<file path="src/rtl/piso_serializer.sv">
// MSB-first parallel-in/serial-out stage driving a tbuf (Q -> data, EN -> enable).
// Define PISO_PARITY_EN to append an even-parity bit after each WIDTH-bit word.
module piso_serializer #(
   parameter int WIDTH = 8
) (
   input  logic             CLK,
   input  logic             RESET,
   input  logic [WIDTH-1:0] D,
   input  logic             VALID,
   output logic             READY,
   output logic             Q,
   output logic             EN,
   output logic             LAST,
   output logic [1:0]       fsm_state
);

   localparam int CW = (WIDTH > 2) ? $clog2(WIDTH) : 1;

`ifdef PISO_PARITY_EN
   typedef enum logic [1:0] {IDLE = 2'd0, SHIFT = 2'd1, PAR = 2'd2} state_t;
`else
   typedef enum logic [1:0] {IDLE = 2'd0, SHIFT = 2'd1} state_t;
`endif

   // Handshake: a word moves on a rising CLK edge where VALID and READY are both 1;
   // READY depends only on state and RESET, never on VALID.

   state_t           state;
   logic [WIDTH-1:0] shreg;
   logic [CW-1:0]    cnt;
   logic             final_bit;
   logic             last_cycle;
   logic             accept;
`ifdef PISO_PARITY_EN
   logic             par;
`endif

   assign final_bit = (state == SHIFT) && (cnt == '0);
`ifdef PISO_PARITY_EN
   assign last_cycle = (state == PAR);
`else
   assign last_cycle = final_bit;
`endif

   assign READY     = !RESET && ((state == IDLE) || last_cycle);
   assign accept    = VALID && READY;
   assign EN        = (state != IDLE);
   assign LAST      = last_cycle;
   assign fsm_state = state;

   always_comb begin
      Q = 1'b0;
      if (state == SHIFT) begin
         Q = shreg[WIDTH-1];
      end
`ifdef PISO_PARITY_EN
      else if (state == PAR) begin
         Q = par;
      end
`endif
   end

   always_ff @(posedge CLK) begin
      if (RESET) begin
         state <= IDLE;
         shreg <= '0;
         cnt   <= '0;
`ifdef PISO_PARITY_EN
         par   <= 1'b0;
`endif
      end else begin
         case (state)
            SHIFT: begin
               shreg <= {shreg[WIDTH-2:0], 1'b0};
`ifdef PISO_PARITY_EN
               par   <= par ^ shreg[WIDTH-1];
`endif
               if (cnt == '0) begin
`ifdef PISO_PARITY_EN
                  state <= PAR;
`else
                  state <= IDLE;
`endif
               end else begin
                  cnt <= cnt - CW'(1);
               end
            end
`ifdef PISO_PARITY_EN
            PAR: begin
               state <= IDLE;
               par   <= 1'b0;
            end
`endif
            default: state <= IDLE;
         endcase
         // An accept in IDLE or in the final emitted cycle overrides the above.
         if (accept) begin
            state <= SHIFT;
            shreg <= D;
            cnt   <= CW'(WIDTH - 1);
`ifdef PISO_PARITY_EN
            par   <= 1'b0;
`endif
         end
      end
   end

endmodule
</file>
<file path="config.mk">
export PLATFORM = asap7
export DESIGN_NAME = piso_serializer
export DESIGN_NICKNAME = d
export VERILOG_FILES = /design/src/rtl/piso_serializer.sv
export SDC_FILE = /design/constraint.sdc
export NUM_CORES = 1
export LEC_CHECK = 0
export BUFFER_PORTS_ARGS = -buffer_cell BUFx2_ASAP7_75t_R
export CORE_AREA = 1 1 5.5 5.7
export CORNER = TC
export CTS_BUF_LIST = BUFx16f_ASAP7_75t_R
export CTS_CLUSTER_DIAMETER = 5
export CTS_CLUSTER_SIZE = 14
export DETAILED_ROUTE_END_ITERATION = 12
export DIE_AREA = 0 0 6.5 6.7
export PLACE_DENSITY = 0.74
export REMOVE_ABC_BUFFERS = 1
export SETUP_SLACK_MARGIN = 2.0
export SYNTH_ARGS = -nofsm -noshare
export SYNTH_HDL_FRONTEND = slang
export SYNTH_SLANG_ARGS = --single-unit
</file>
<file path="constraint.sdc">
# times in ps, capacitances in fF
create_clock -name CLK -period 250 [get_ports CLK]
set_input_delay 75 -clock CLK [delete_from_list [all_inputs] [get_ports CLK]]
set_output_delay 75 -clock CLK [all_outputs]
set_load 1 [all_outputs]
</file>
Word level (Yosys, flattened, before mapping):

Index checks and enable logic that the tools add are counted.

* add/sub/neg operators: 1
* multiplexer cells: 9
* equal/unequal tests: 2
* reductions and logical operators: 9

Operator list (number)
* $mux W8: 2
* $mux W3: 3
* $mux W1: 4
* $logic_and A1 B1 Y1: 3
* $logic_not A3 Y1: 1
* $ne A3 B2 Y1 const B: 1
* $sub A3 B1 Y3 const B: 1
* $logic_not A2 Y1: 1
* $ne A2 B2 Y1 const B: 1
* $reduce_and A2 Y1: 1
* $reduce_bool A2 Y1: 1
* $logic_not A1 Y1: 1
* $logic_or A1 B1 Y1: 1

* bits of input ports: 11
* register bits: 12
* output and inout port bits: 6
* word-level logic and storage cells: 24

Depth between registers and ports, before layout:

Gate-level depths: netlist of the first run.

* word-level depth: 7
* mapped depth: 5
* depth with buffers taken out: 3

Least setup slack after synthesis of the first run:

No wires, ideal clock.

* kind: register -> output
* from: reg state[0], in the netlist fsm_state[0]
* to: out LAST
* path slack: 31.6 ps
* path buffers: 1
* arrival time: 143.4 ps
* cell stages (with the launch flop): 4
* data required time: 175.0 ps
* path through: DFFHQNx1 > BUFx3 > INVx2 > AND4x1

* word-level cells in the longest chain between the ends: 1

Ends and longest elaborated chain
* from (decl): RTL line 28 `state_t state;`
* from (signal assigned): RTL line 65 `state <= IDLE;`
* from (signal assigned): RTL line 82 `state <= IDLE;`
* from (signal assigned): RTL line 94 `default: state <= IDLE;`
* $logic_and A1 B1 Y1: RTL line 38 `assign final_bit = (state == SHIFT) && (cnt == '0);`
* to (decl): RTL line 13 `output logic LAST,`

Every way passes these cells.

Worst setup path after layout of the first run:

* from: reg state[0], in the netlist fsm_state[0]
* to: out Q

* word-level cells in the longest chain between the ends: 1

Ends and longest elaborated chain
* $mux W1: RTL line 53 `if (state == SHIFT) begin`
* to (decl): RTL line 11 `output logic Q,`

Every way passes these cells.

==> metrics.md, run 1 <==
| Metric | Value |
|---|---|
| Highest routed layer | `M5` |
| Fin crit period | `246 ps` |
| M2 Routed Length | `63 µm` |
| Synthesized flop and latch total | `12` |
| Slew Limit Fails | `0` |
| Clock group share of total power | `49.2%` |
| Final setup fails | `0` |
| Syn Inst Count | `82` |
| Clock-pin slew on the worst setup and hold paths | `8 ps` |
| Worst Clk Skew | `1.03 ps` |
| Nets | `115` |
| Setup TNS Final | `0 ps` |
| Part of the Yosys area used for sequential elements | `34.3%` |
| CTS buffer count | `3` |
| Max VDD drop | `6.75 mV` |
| Syn. warnings | `1` |
| Clock latency on the worst-skew pair | `35 ps` |
| Tcrit/Tclk final | `98.4%` |
| Netlist area before placement | `10.2 µm²` |
| Layout Utilization | `65.9%` |
| Layout cell share with drive strength beyond 1 | `50.0%` |
| Detailed Place HPWL | `125 µm` |
| Total power | `221 µW` |
| Fmax | `4060 MHz` |
| Commonest non-fill, non-tap cell in the layout | `BUFx2` |
| # DRC | `0` |
| Comb pwr share | `18.9%` |
| Largest area contributor in the netlist | `DFFHQNx1` |
| FF-to-FF Start | `fsm_state[0]` |
| ANT cells | `0` |
| H-tree depth | `1` |
| Hold_buf cts | `0` |
| Power density over the cells | `16500 mW/mm²` |
| Final WL | `171 µm` |
| Pre-CTS setup slack | `24.4 ps` |
| Placer Congestion | `0.466` |
| TritonCTS clock tree | `built` |
| Avg Inst Size Synth | `0.124 µm²` |
| Tightest Pin Transition | `67.6 ps` |
| Iter 0 DRT Violations | `28` |
| Port buffer count | `15` |
| Vias per cell | `5.48` |
| Max-Cap Viols | `0` |
| M4 routed WL | `11 µm` |
| # IOs | `17` |
| FF-to-FF End | `shreg[2]` |
| Drt wl/cell | `1.26 µm` |
| Setup Crit Path Kind | `reg -> out` |
| Internal | `172 µW` |
| R2R cell count | `4` |
| Unrepaired setup endpoints after global routing | `true` |
| Wire length on M3 | `82 µm` |
| Vias in the first global route | `714` |
| Seq pwr share | `31.9%` |
| Full die area | `43.6 µm²` |
| Netlist cell types | `23` |
| Required time worst endpoint | `175 ps` |
| Synth top area cells | `DFFHQNx1 (34%), OA211x2 (9.2%), AND4x1 (8.0%), NAND2x1 (7.7%), AO21x2 (7.0%)` |
| CTS Sinks | `12` |
| Switching share of power | `22.3%` |
| Slew HR | `78.9%` |
| Grt ovf | `0` |
| Hold/Removal Path Class | `in -> reg` |
| Chip Width | `6.50 µm` |
| Pleak | `0.0115 µW` |
| Via count | `745` |
| GRT Total Usage | `5.40%` |
| Critical Path Sink Type | `primary output` |
| Post-synth top area share | `34.3%` |
| FP Rows | `17` |
| Status | `finished clean` |
| Startpoint class of the critical path | `flip-flop` |
| ANT nets after route | `0` |
| Iteration count of the initial detailed-routing pass | `4` |
| CTS Buffer Depth | `2` |
| CP Max Fanout | `11` |
| Hold_ws | `54.6 ps` |
| WP data arrival | `171 ps` |
| Syn-to-layout area delta | `31.3%` |
| Final hold viol count | `0` |
| Hold_sp | `RESET` |
| Starting Density | `50.1%` |
| Largest net degree at the start of global routing | `16` |
| Die Ht | `6.70 µm` |
| Core ar. | `20.3 µm²` |
| Most frequent cells in the layout | `BUFx2 (14), DFFHQNx1 (11), BUFx3 (11)` |
| Switching power | `49.3 µW` |
| Setup ws final | `3.88 ps` |
| Worst hold endpoint | `fsm_state[0]` |
| R2R setup slack | `44 ps` |
| First-pass GRT wire length | `286 µm` |
| Hold Path Cell Cnt | `2` |
| CTS Root Cell | `BUFx16f` |
[metrics by stage]
step / area (µm²) / std cells
floorplan: 9.29 / 73
global placement: 12.0 / 128
detailed placement: 12.0 / 128
CTS: 13.2 / 134
global route: 13.4 / 136
finish: 13.4 / 136
[power groups by stage]
stage	clock, µW	combinational (µW)	sequential (µW)
after CTS	109	40.7	70.4
after global routing	112	43.8	70.8
after global placement	0	37.6	71.9
after detailed placement	0	37.7	72.1
final	109	41.8	70.4
after floorplan	0	24.0	74.1
[state kept, by name (all words and copies together), names as in the netlist]
name and count:
shreg 8, cnt 3, fsm_state 1
[layout make-up]
cell class | count | area, µm²
multi-input cells | 48 | 5.19
tie cells | 1 | 0.0437
clock buffers | 3 | 0.962
fillers | 112 | 6.94
well taps | 34 | 0.991
flip-flops and latches | 12 | 3.51
inverters | 12 | 0.554
repair buffers | 26 | 2.13
[layer usage]
| metal | track usage [%] | vias up |
|---|---|---|
| M1 | - | 318 |
| M7 | 0 | - |
| M6 | 0 | 0 |
| M5 | 4.72 | 0 |
| M4 | 1.36 | 15 |
| M2 | 10.3 | 378 |
| M3 | 10.4 | 34 |
[synthesized netlist by cell type, drive strengths merged]
library cell	instances
DFFHQN	12
INV	12
AO21	9
BUF	9
NAND2	9
AND4	8
OA211	8
AOI21	2
NAND3	2
NOR2	2
AND2	1
AND3	1
AO31	1
OA21	1
OA31	1
OAI21	1
OR3	1
OR4	1
TIELO	1
[worst max-delay path, stage by stage (launching register included)]
cell and delay [ps]:
DFFHQNx1 64, BUFx3 37, NOR2x1 13, BUFx2 21
[worst max path at each step]
stage                             from    end  slack [ps]  cells past startpoint
after floorplan           fsm_state[0]  READY         -43                      2
after global placement           RESET  READY          26                      4
after detailed placement         RESET  READY          24                      4
after CTS                 fsm_state[0]  READY           2                      3
after global routing      fsm_state[0]      Q          -1                      3
final                     fsm_state[0]      Q           4                      3
[cell families after synthesis]
kind of cell           Yosys count  share of synthesized area, %
AO/OA/AOI/OAI                   23                          26.8
AND/OR/NAND/NOR                 25                          24.2
other                            1                         0.429
buffers and inverters           21                          14.3
flip-flops                      12                          34.3
[timing repair]
| item | CTS | global route |
|---|---|---|
| endpoints found under the setup margin | 1 | 3 |
| cloned | 0 | 0 |
| gates resized for setup | 1 | 1 |
| endpoints found under the hold margin | 0 | 0 |
| setup buffers | 3 | 2 |
| pin swaps | 0 | 0 |
Power figures use the tool's default switching activity.
==> inputs of run 2 (changes only) <==
--- a/config.mk
+++ b/config.mk
@@ -5,15 +5,16 @@
 export SDC_FILE = /design/constraint.sdc
 export NUM_CORES = 1
 export LEC_CHECK = 0
+export ABC_AREA = 1
 export BUFFER_PORTS_ARGS = -buffer_cell BUFx2_ASAP7_75t_R
-export CORE_AREA = 1 1 5.5 5.7
+export CORE_AREA = 1 1 5.9 6.1
 export CORNER = TC
 export CTS_BUF_LIST = BUFx16f_ASAP7_75t_R
 export CTS_CLUSTER_DIAMETER = 5
 export CTS_CLUSTER_SIZE = 14
 export DETAILED_ROUTE_END_ITERATION = 12
-export DIE_AREA = 0 0 6.5 6.7
-export PLACE_DENSITY = 0.74
+export DIE_AREA = 0 0 6.9 7.1
+export PLACE_DENSITY = 0.73
 export REMOVE_ABC_BUFFERS = 1
 export SETUP_SLACK_MARGIN = 2.0
 export SYNTH_ARGS = -nofsm -noshare
==> metrics.md, run 2 <==
| Metric | Value |
|---|---|
| Status | `finished clean` |
| Chip Width | `6.90 µm (+6.2%)` |
| Iteration count of the initial detailed-routing pass | `2 (-2)` |
| Fmax | `4050 MHz (-0.44%)` |
| Syn. warnings | `1 (unchanged)` |
| Tightest Pin Transition | `87.3 ps (+19.7 ps)` |
| FP Rows | `18 (+1)` |
| Number of flip-flops in the largest register | `8 (unchanged)` |
| Most used flip-flop cell after synthesis | `DFFHQNx1` |
| Iter 0 DRT Violations | `6 (-79%)` |
| Nets | `138 (+20%)` |
| Clock-pin slew on the worst setup and hold paths | `9 ps (about the same)` |
| Hold_buf cts | `0 (unchanged)` |
| Pleak | `0.0127 µW (+11%)` |
| Core ar. | `23.6 µm² (+16%)` |
| Post-synth top area share | `28.7% (-5.6 points)` |
| Detailed Place HPWL | `161 µm (+29%)` |
| # DRC | `0 (unchanged)` |
| Syn Inst Count | `101 (+23%)` |
| WP data arrival | `172 ps (about the same)` |
| H-tree depth | `1 (unchanged)` |
| CTS buffer count | `3 (unchanged)` |
| Commonest cells post-synth | `NAND2x1 (24), INVx1 (18), DFFHQNx1 (12)` |
| ANT nets after route | `0 (unchanged)` |
| Hold/Removal Path Class | `in -> reg` |
| Syn-to-layout area delta | `29.2%` |
| Most frequent cell after synthesis | `NAND2x1` |
| Die Ht | `7.10 µm (+6.0%)` |
| Required time worst endpoint | `175 ps (about the same)` |
| Startpoint class of the critical path | `flip-flop` |
| Via count | `872 (+17%)` |
| Slew HR | `72.7% (-6.1 points)` |
| Avg Inst Size Synth | `0.121 µm² (-3.0%)` |
| GRT Total Usage | `5.87% (+0.47 points)` |
| Port buffer count | `15 (unchanged)` |
| Clock latency on the worst-skew pair | `36 ps (about the same)` |
| Layout cell share with drive strength beyond 1 | `30.2% (-20 points)` |
| First-pass GRT wire length | `354 µm (+24%)` |
| Placed insts | `150 (+17%)` |
| Full die area | `49.0 µm² (+12%)` |
| Vias in the first global route | `844 (+18%)` |
| Vias per cell | `5.38 (-1.7%)` |
| Worst Clk Skew | `1.62 ps (+0.591 ps)` |
| Starting Density | `51.5% (+1.4 points)` |
| Placer Congestion | `0.481 (+3.3%)` |
| Commonest non-fill, non-tap cell in the layout | `NAND2x1` |
| Max-Cap Viols | `0 (unchanged)` |
| Netlist cell types | `22 (-4.3%)` |
| Setup Crit Path Kind | `reg -> out` |
| Asr flop ratio synth | `0% (unchanged)` |
| Synth top area cells | `DFFHQNx1 (29%), NAND2x1 (17%), AOI21x1 (11%), NAND3x1 (9.2%), OAI21x1 (7.7%)` |
| Critical Path Sink Type | `primary output` |
| Unrepaired setup endpoints after global routing | `true` |
| CTS Buffer Depth | `2 (unchanged)` |
| CP Max Fanout | `3 (-8)` |
| Drt wl/cell | `1.33 µm (+5.6%)` |
| Slew Limit Fails | `0 (unchanged)` |
| Largest net degree at the start of global routing | `11 (-5)` |
| Hold_ws | `63.5 ps (+8.88 ps)` |
| Tcrit/Tclk final | `98.9% (+0.43 points)` |
| Final setup fails | `0 (unchanged)` |
| Most frequent cells in the layout | `NAND2x1 (24), INVx1 (18), BUFx2 (14)` |
| Final WL | `215 µm (+26%)` |
| ANT cells | `0 (unchanged)` |
| Setup ws final | `2.80 ps (-1.08 ps)` |
| CTS Sinks | `12 (unchanged)` |
| CTS Root Cell | `BUFx16f` |
| Netlist area before placement | `12.2 µm² (+19%)` |
| Final hold viol count | `0 (unchanged)` |
| Max VDD drop | `6.74 mV (-0.18%)` |
| # IOs | `17 (unchanged)` |
| TritonCTS clock tree | `built` |
| Power density over the cells | `14800 mW/mm² (-11%)` |
| Part of the Yosys area used for sequential elements | `28.7% (-5.6 points)` |
| Synthesized flop and latch total | `12 (unchanged)` |
| Post-route insts no fill | `162 (+19%)` |
| Grt ovf | `0 (unchanged)` |
| Largest area contributor in the netlist | `DFFHQNx1` |
| Fin crit period | `247 ps (+1.08 ps)` |
| Pre-CTS setup slack | `18.2 ps (-6.14 ps)` |
| Most flops, register | `shreg` |
run 2: kinds of logic after synthesis:
logic type | Yosys count | share of synthesized area, %
AOI/OAI and AO/OA | 24 | 23.1
DFF | 12 | 28.7
buffers and inverters | 26 | 13.7
other | 1 | 0.359
and+or+nand+nor | 38 | 34.1
run 2: cell type report:
| cell class | count | area, µm² |
|---|---|---|
| Fill cell | 124 | 7.89 |
| Multi-Input combinational cell | 62 | 6.97 |
| Sequential cell | 12 | 3.51 |
| Timing Repair Buffer | 27 | 2.22 |
| Tap cell | 36 | 1.05 |
| Clock buffer | 3 | 0.962 |
| Inverter | 20 | 0.919 |
| Clock inverter | 1 | 0.0583 |
| Tie cell | 1 | 0.0437 |
run 2: path summary, 6_finish.rpt:
path / from / end / slack, ps / cells past startpoint
setup / recovery: cnt[0] / READY / 3 / 3
hold / removal: RESET / shreg[3] / 63 / 2
setup reg to reg: cnt[0] / shreg[0] / 16 / 7
hold reg to reg: shreg[6] / shreg[6] / 71 / 3
run 2: per-stage QoR:
| stage | setup TNS, ps | instance area [µm²] | utilization (%) | power (µW) |
|---|---|---|---|---|
| floorplan | -136 | 11.4 | - | 103 |
| global placement | 0 | 13.9 | 59.0 | 115 |
| detailed placement | 0 | 13.9 | 59.0 | 116 |
| CTS | 0 | 15.5 | 65.4 | 231 |
| global route | -0.432 | 15.7 | 66.6 | 238 |
| finish | 0 | 15.7 | 66.6 | 232 |
run 2: power by group:
part,switching (µW),internal [µW],leakage [µW]
Sequential,3.68,64.6,0.00276
Clock,27.6,83.8,0.00159
Combinational,30.8,21.7,0.00840
run 2: what timing repair did:
action / 4_1_cts / 5_1_grt
gates resized for setup: 1 / 1
endpoints found under the setup margin: 1 / 2
setup buffers: 5 / 3
pin swaps: 0 / 4
run 2: routing by layer:
metal,part of all wire [%],up-vias,routed length [µm],track usage [%]
M4,7.4,15,16,2.09
M1,-,358,-,-
M6,0,0,0,0
M2,36,457,78,11.2
M3,50,42,107,11.9
M7,0,-,0,0
M5,6.0,0,13,3.69
run 2: worst max-delay path: stages, from the launching register on:
cell and delay (ps):
DFFHQNx2 66, NAND3x2 27, AOI21x1 19, BUFx3 23
==> inputs of run 3 (changes only) <==
--- a/config.mk
+++ b/config.mk
@@ -7,14 +7,14 @@
 export LEC_CHECK = 0
 export ABC_AREA = 1
 export BUFFER_PORTS_ARGS = -buffer_cell BUFx2_ASAP7_75t_R
-export CORE_AREA = 1 1 5.9 6.1
+export CORE_AREA = 1 1 5.8 6
 export CORNER = TC
-export CTS_BUF_LIST = BUFx16f_ASAP7_75t_R
+export CTS_BUF_LIST = BUFx4_ASAP7_75t_R
 export CTS_CLUSTER_DIAMETER = 5
 export CTS_CLUSTER_SIZE = 14
 export DETAILED_ROUTE_END_ITERATION = 12
-export DIE_AREA = 0 0 6.9 7.1
-export PLACE_DENSITY = 0.73
+export DIE_AREA = 0 0 6.8 7
+export PLACE_DENSITY = 0.76
 export REMOVE_ABC_BUFFERS = 1
 export SETUP_SLACK_MARGIN = 2.0
 export SYNTH_ARGS = -nofsm -noshare
==> metrics.md, run 3 (same netlist as run 2, synthesis figures left out) <==
| Metric | Value |
|---|---|
| Required time worst endpoint | `175 ps (about the same)` |
| Setup Crit Path Kind | `reg -> out` |
| Die Ht | `7 µm (-1.4%)` |
| Final hold viol count | `0 (unchanged)` |
| Fillers | `123 (-0.81%)` |
| Vias in the first global route | `900 (+6.6%)` |
| Setup TNS Final | `-3.58 ps (-3.58 ps)` |
| R2R setup slack | `11 ps (-5 ps)` |
| Final WL | `204 µm (-5.1%)` |
| CTS Buffer Depth | `2 (unchanged)` |
| Pre-CTS setup slack | `21.8 ps (+3.55 ps)` |
| Clock latency on the worst-skew pair | `49 ps (+13 ps)` |
| CTS buffer count | `3 (unchanged)` |
| FP Rows | `18 (unchanged)` |
| Largest net degree at the start of global routing | `11 (unchanged)` |
| ANT cells | `0 (unchanged)` |
| Power density over the cells | `10700 mW/mm² (-27%)` |
| GRT Total Usage | `6.06% (+0.19 points)` |
| Nets | `141 (+2.2%)` |
| Chip Width | `6.80 µm (-1.4%)` |
| Commonest non-fill, non-tap cell in the layout | `NAND2x1` |
| Unrepaired setup endpoints after global routing | `true` |
| Fmax | `3970 MHz (-1.9%)` |
| CTS Root Cell | `BUFx4` |
| TritonCTS clock tree | `built` |
| Crit path cell chain | `NAND3x2 -> AOI21x1 -> BUFx3` |
| Startpoint class of the critical path | `flip-flop` |
| Most flops, register | `shreg` |
| Slew HR | `71.5% (-1.2 points)` |
| Vias per cell | `5.13 (-4.6%)` |
| Tightest Pin Transition | `91.1 ps (+3.85 ps)` |
| Grt ovf | `0 (unchanged)` |
| Port buffer count | `15 (unchanged)` |
| Largest delay contributor family on the critical path | `flip-flops` |
| # DRC | `0 (unchanged)` |
| Slew Limit Fails | `0 (unchanged)` |
| CTS Sinks | `12 (unchanged)` |
| Hold_ws | `51.4 ps (-12.0 ps)` |
| Core ar. | `23.1 µm² (-2.2%)` |
| Pleak | `0.0118 µW (-7.2%)` |
| Max-Cap Viols | `0 (unchanged)` |
| Hold/Removal Path Class | `in -> reg` |
| Multi-input logic area | `6.97 µm² (unchanged)` |
| Most frequent cells in the layout | `NAND2x1 (24), INVx1 (18), BUFx3 (17)` |
| Full die area | `47.6 µm² (-2.8%)` |
| Max VDD drop | `3.64 mV (-46%)` |
| Failing checks | `setup timing` |
| Storage element area | `3.50 µm² (-0.41%)` |
| Biggest cell delay along the critical path | `65 ps (about the same)` |
| Hold_buf cts | `0 (unchanged)` |
| Worst Clk Skew | `2.07 ps (+0.450 ps)` |
| H-tree depth | `1 (unchanged)` |
| Drt wl/cell | `1.24 µm (-6.8%)` |
| Fin crit period | `252 ps (+4.69 ps)` |
| WP buf/inv | `1 (unchanged)` |
| # IOs | `17 (unchanged)` |
| Clock-pin slew on the worst setup and hold paths | `17 ps (+8 ps)` |
| Iteration count of the initial detailed-routing pass | `2 (unchanged)` |
| Final setup fails | `2 (+2)` |
| WP data arrival | `177 ps (+5 ps)` |
| Layout cell share with drive strength beyond 1 | `31.0% (+0.85 points)` |
| Number of flip-flops in the largest register | `8 (unchanged)` |
| ANT nets after route | `0 (unchanged)` |
| Placer Congestion | `0.467 (-3.0%)` |
| Via count | `847 (-2.9%)` |
| Syn-to-layout area delta | `25.5%` |
| Starting Density | `52.7% (+1.2 points)` |
| Detailed Place HPWL | `154 µm (-4.2%)` |
| Tcrit/Tclk final | `101% (+1.9 points)` |
| Status | `finished, violations left` |
| Setup ws final | `-1.89 ps (-4.69 ps)` |
| Layout Utilization | `66.2% (-0.44 points)` |
| Iter 0 DRT Violations | `4 (-2)` |
| Crit-path slowest cell | `DFFHQNx1` |
| First-pass GRT wire length | `347 µm (-2.0%)` |
| CP Max Fanout | `2 (-1)` |
| Critical Path Sink Type | `primary output` |
run 3: stage by stage:
stage,area (µm²),std cells,power (µW)
floorplan,11.4,95,103
global placement,13.9,150,115
detailed placement,13.9,150,115
CTS,14.8,160,161
global route,15.3,165,170
finish,15.3,165,164
run 3: metal layers:
layer	track usage, %	vias to the layer above	wire length (µm)
M1	-	364	-
M2	11.8	427	74
M3	11.8	41	97
M4	1.58	15	15
M5	4.52	0	17
M6	0	0	0
M7	0	-	0
run 3: path summary, 6_finish.rpt:
| path | start | end | depth (start not counted) |
|---|---|---|---|
| hold reg to reg | shreg[1] | shreg[1] | 3 |
| setup / recovery | cnt[2] | READY | 3 |
| setup reg to reg | cnt[2] | shreg[7] | 7 |
| hold / removal | D[0] | shreg[0] | 3 |
run 3: layout make-up:
| class | count | share of cell area, % |
|---|---|---|
| tap | 36 | 6.87 |
| inverter | 20 | 6.01 |
| multi-input combinational | 62 | 45.6 |
| timing repair buffer | 30 | 15.9 |
| tie | 1 | 0.286 |
| sequential | 12 | 22.9 |
| clock buffer | 3 | 2.00 |
| clock inverter | 1 | 0.382 |
run 3: where the power goes:
| part | total, µW | switching (µW) | leakage, µW | internal, µW |
|---|---|---|---|---|
| logic | 54.0 | 31.0 | 0.00871 | 23.0 |
| clock network | 42.5 | 19.9 | 0.000409 | 22.6 |
| registers | 67.3 | 3.66 | 0.00271 | 63.6 |
| total | 164 | 54.6 | 0.0118 | 109 |
run 3: what timing repair did:
| item | CTS | global route |
|---|---|---|
| pin swaps | 3 | 4 |
| endpoints found under the setup margin | 2 | 4 |
| cloned | 0 | 0 |
| setup buffers | 6 | 5 |
| endpoints found under the hold margin | 0 | 0 |
| resized for setup | 2 | 0 |
run 3: worst reg2reg max path: stages (launching register included):
cell and delay [ps]:
DFFHQNx1 65, NAND3x2 27, AOI21x1 15, BUFx3 20
BUFx3 18, AOI21x1 44, NAND2x1 22, AOI21x1 14
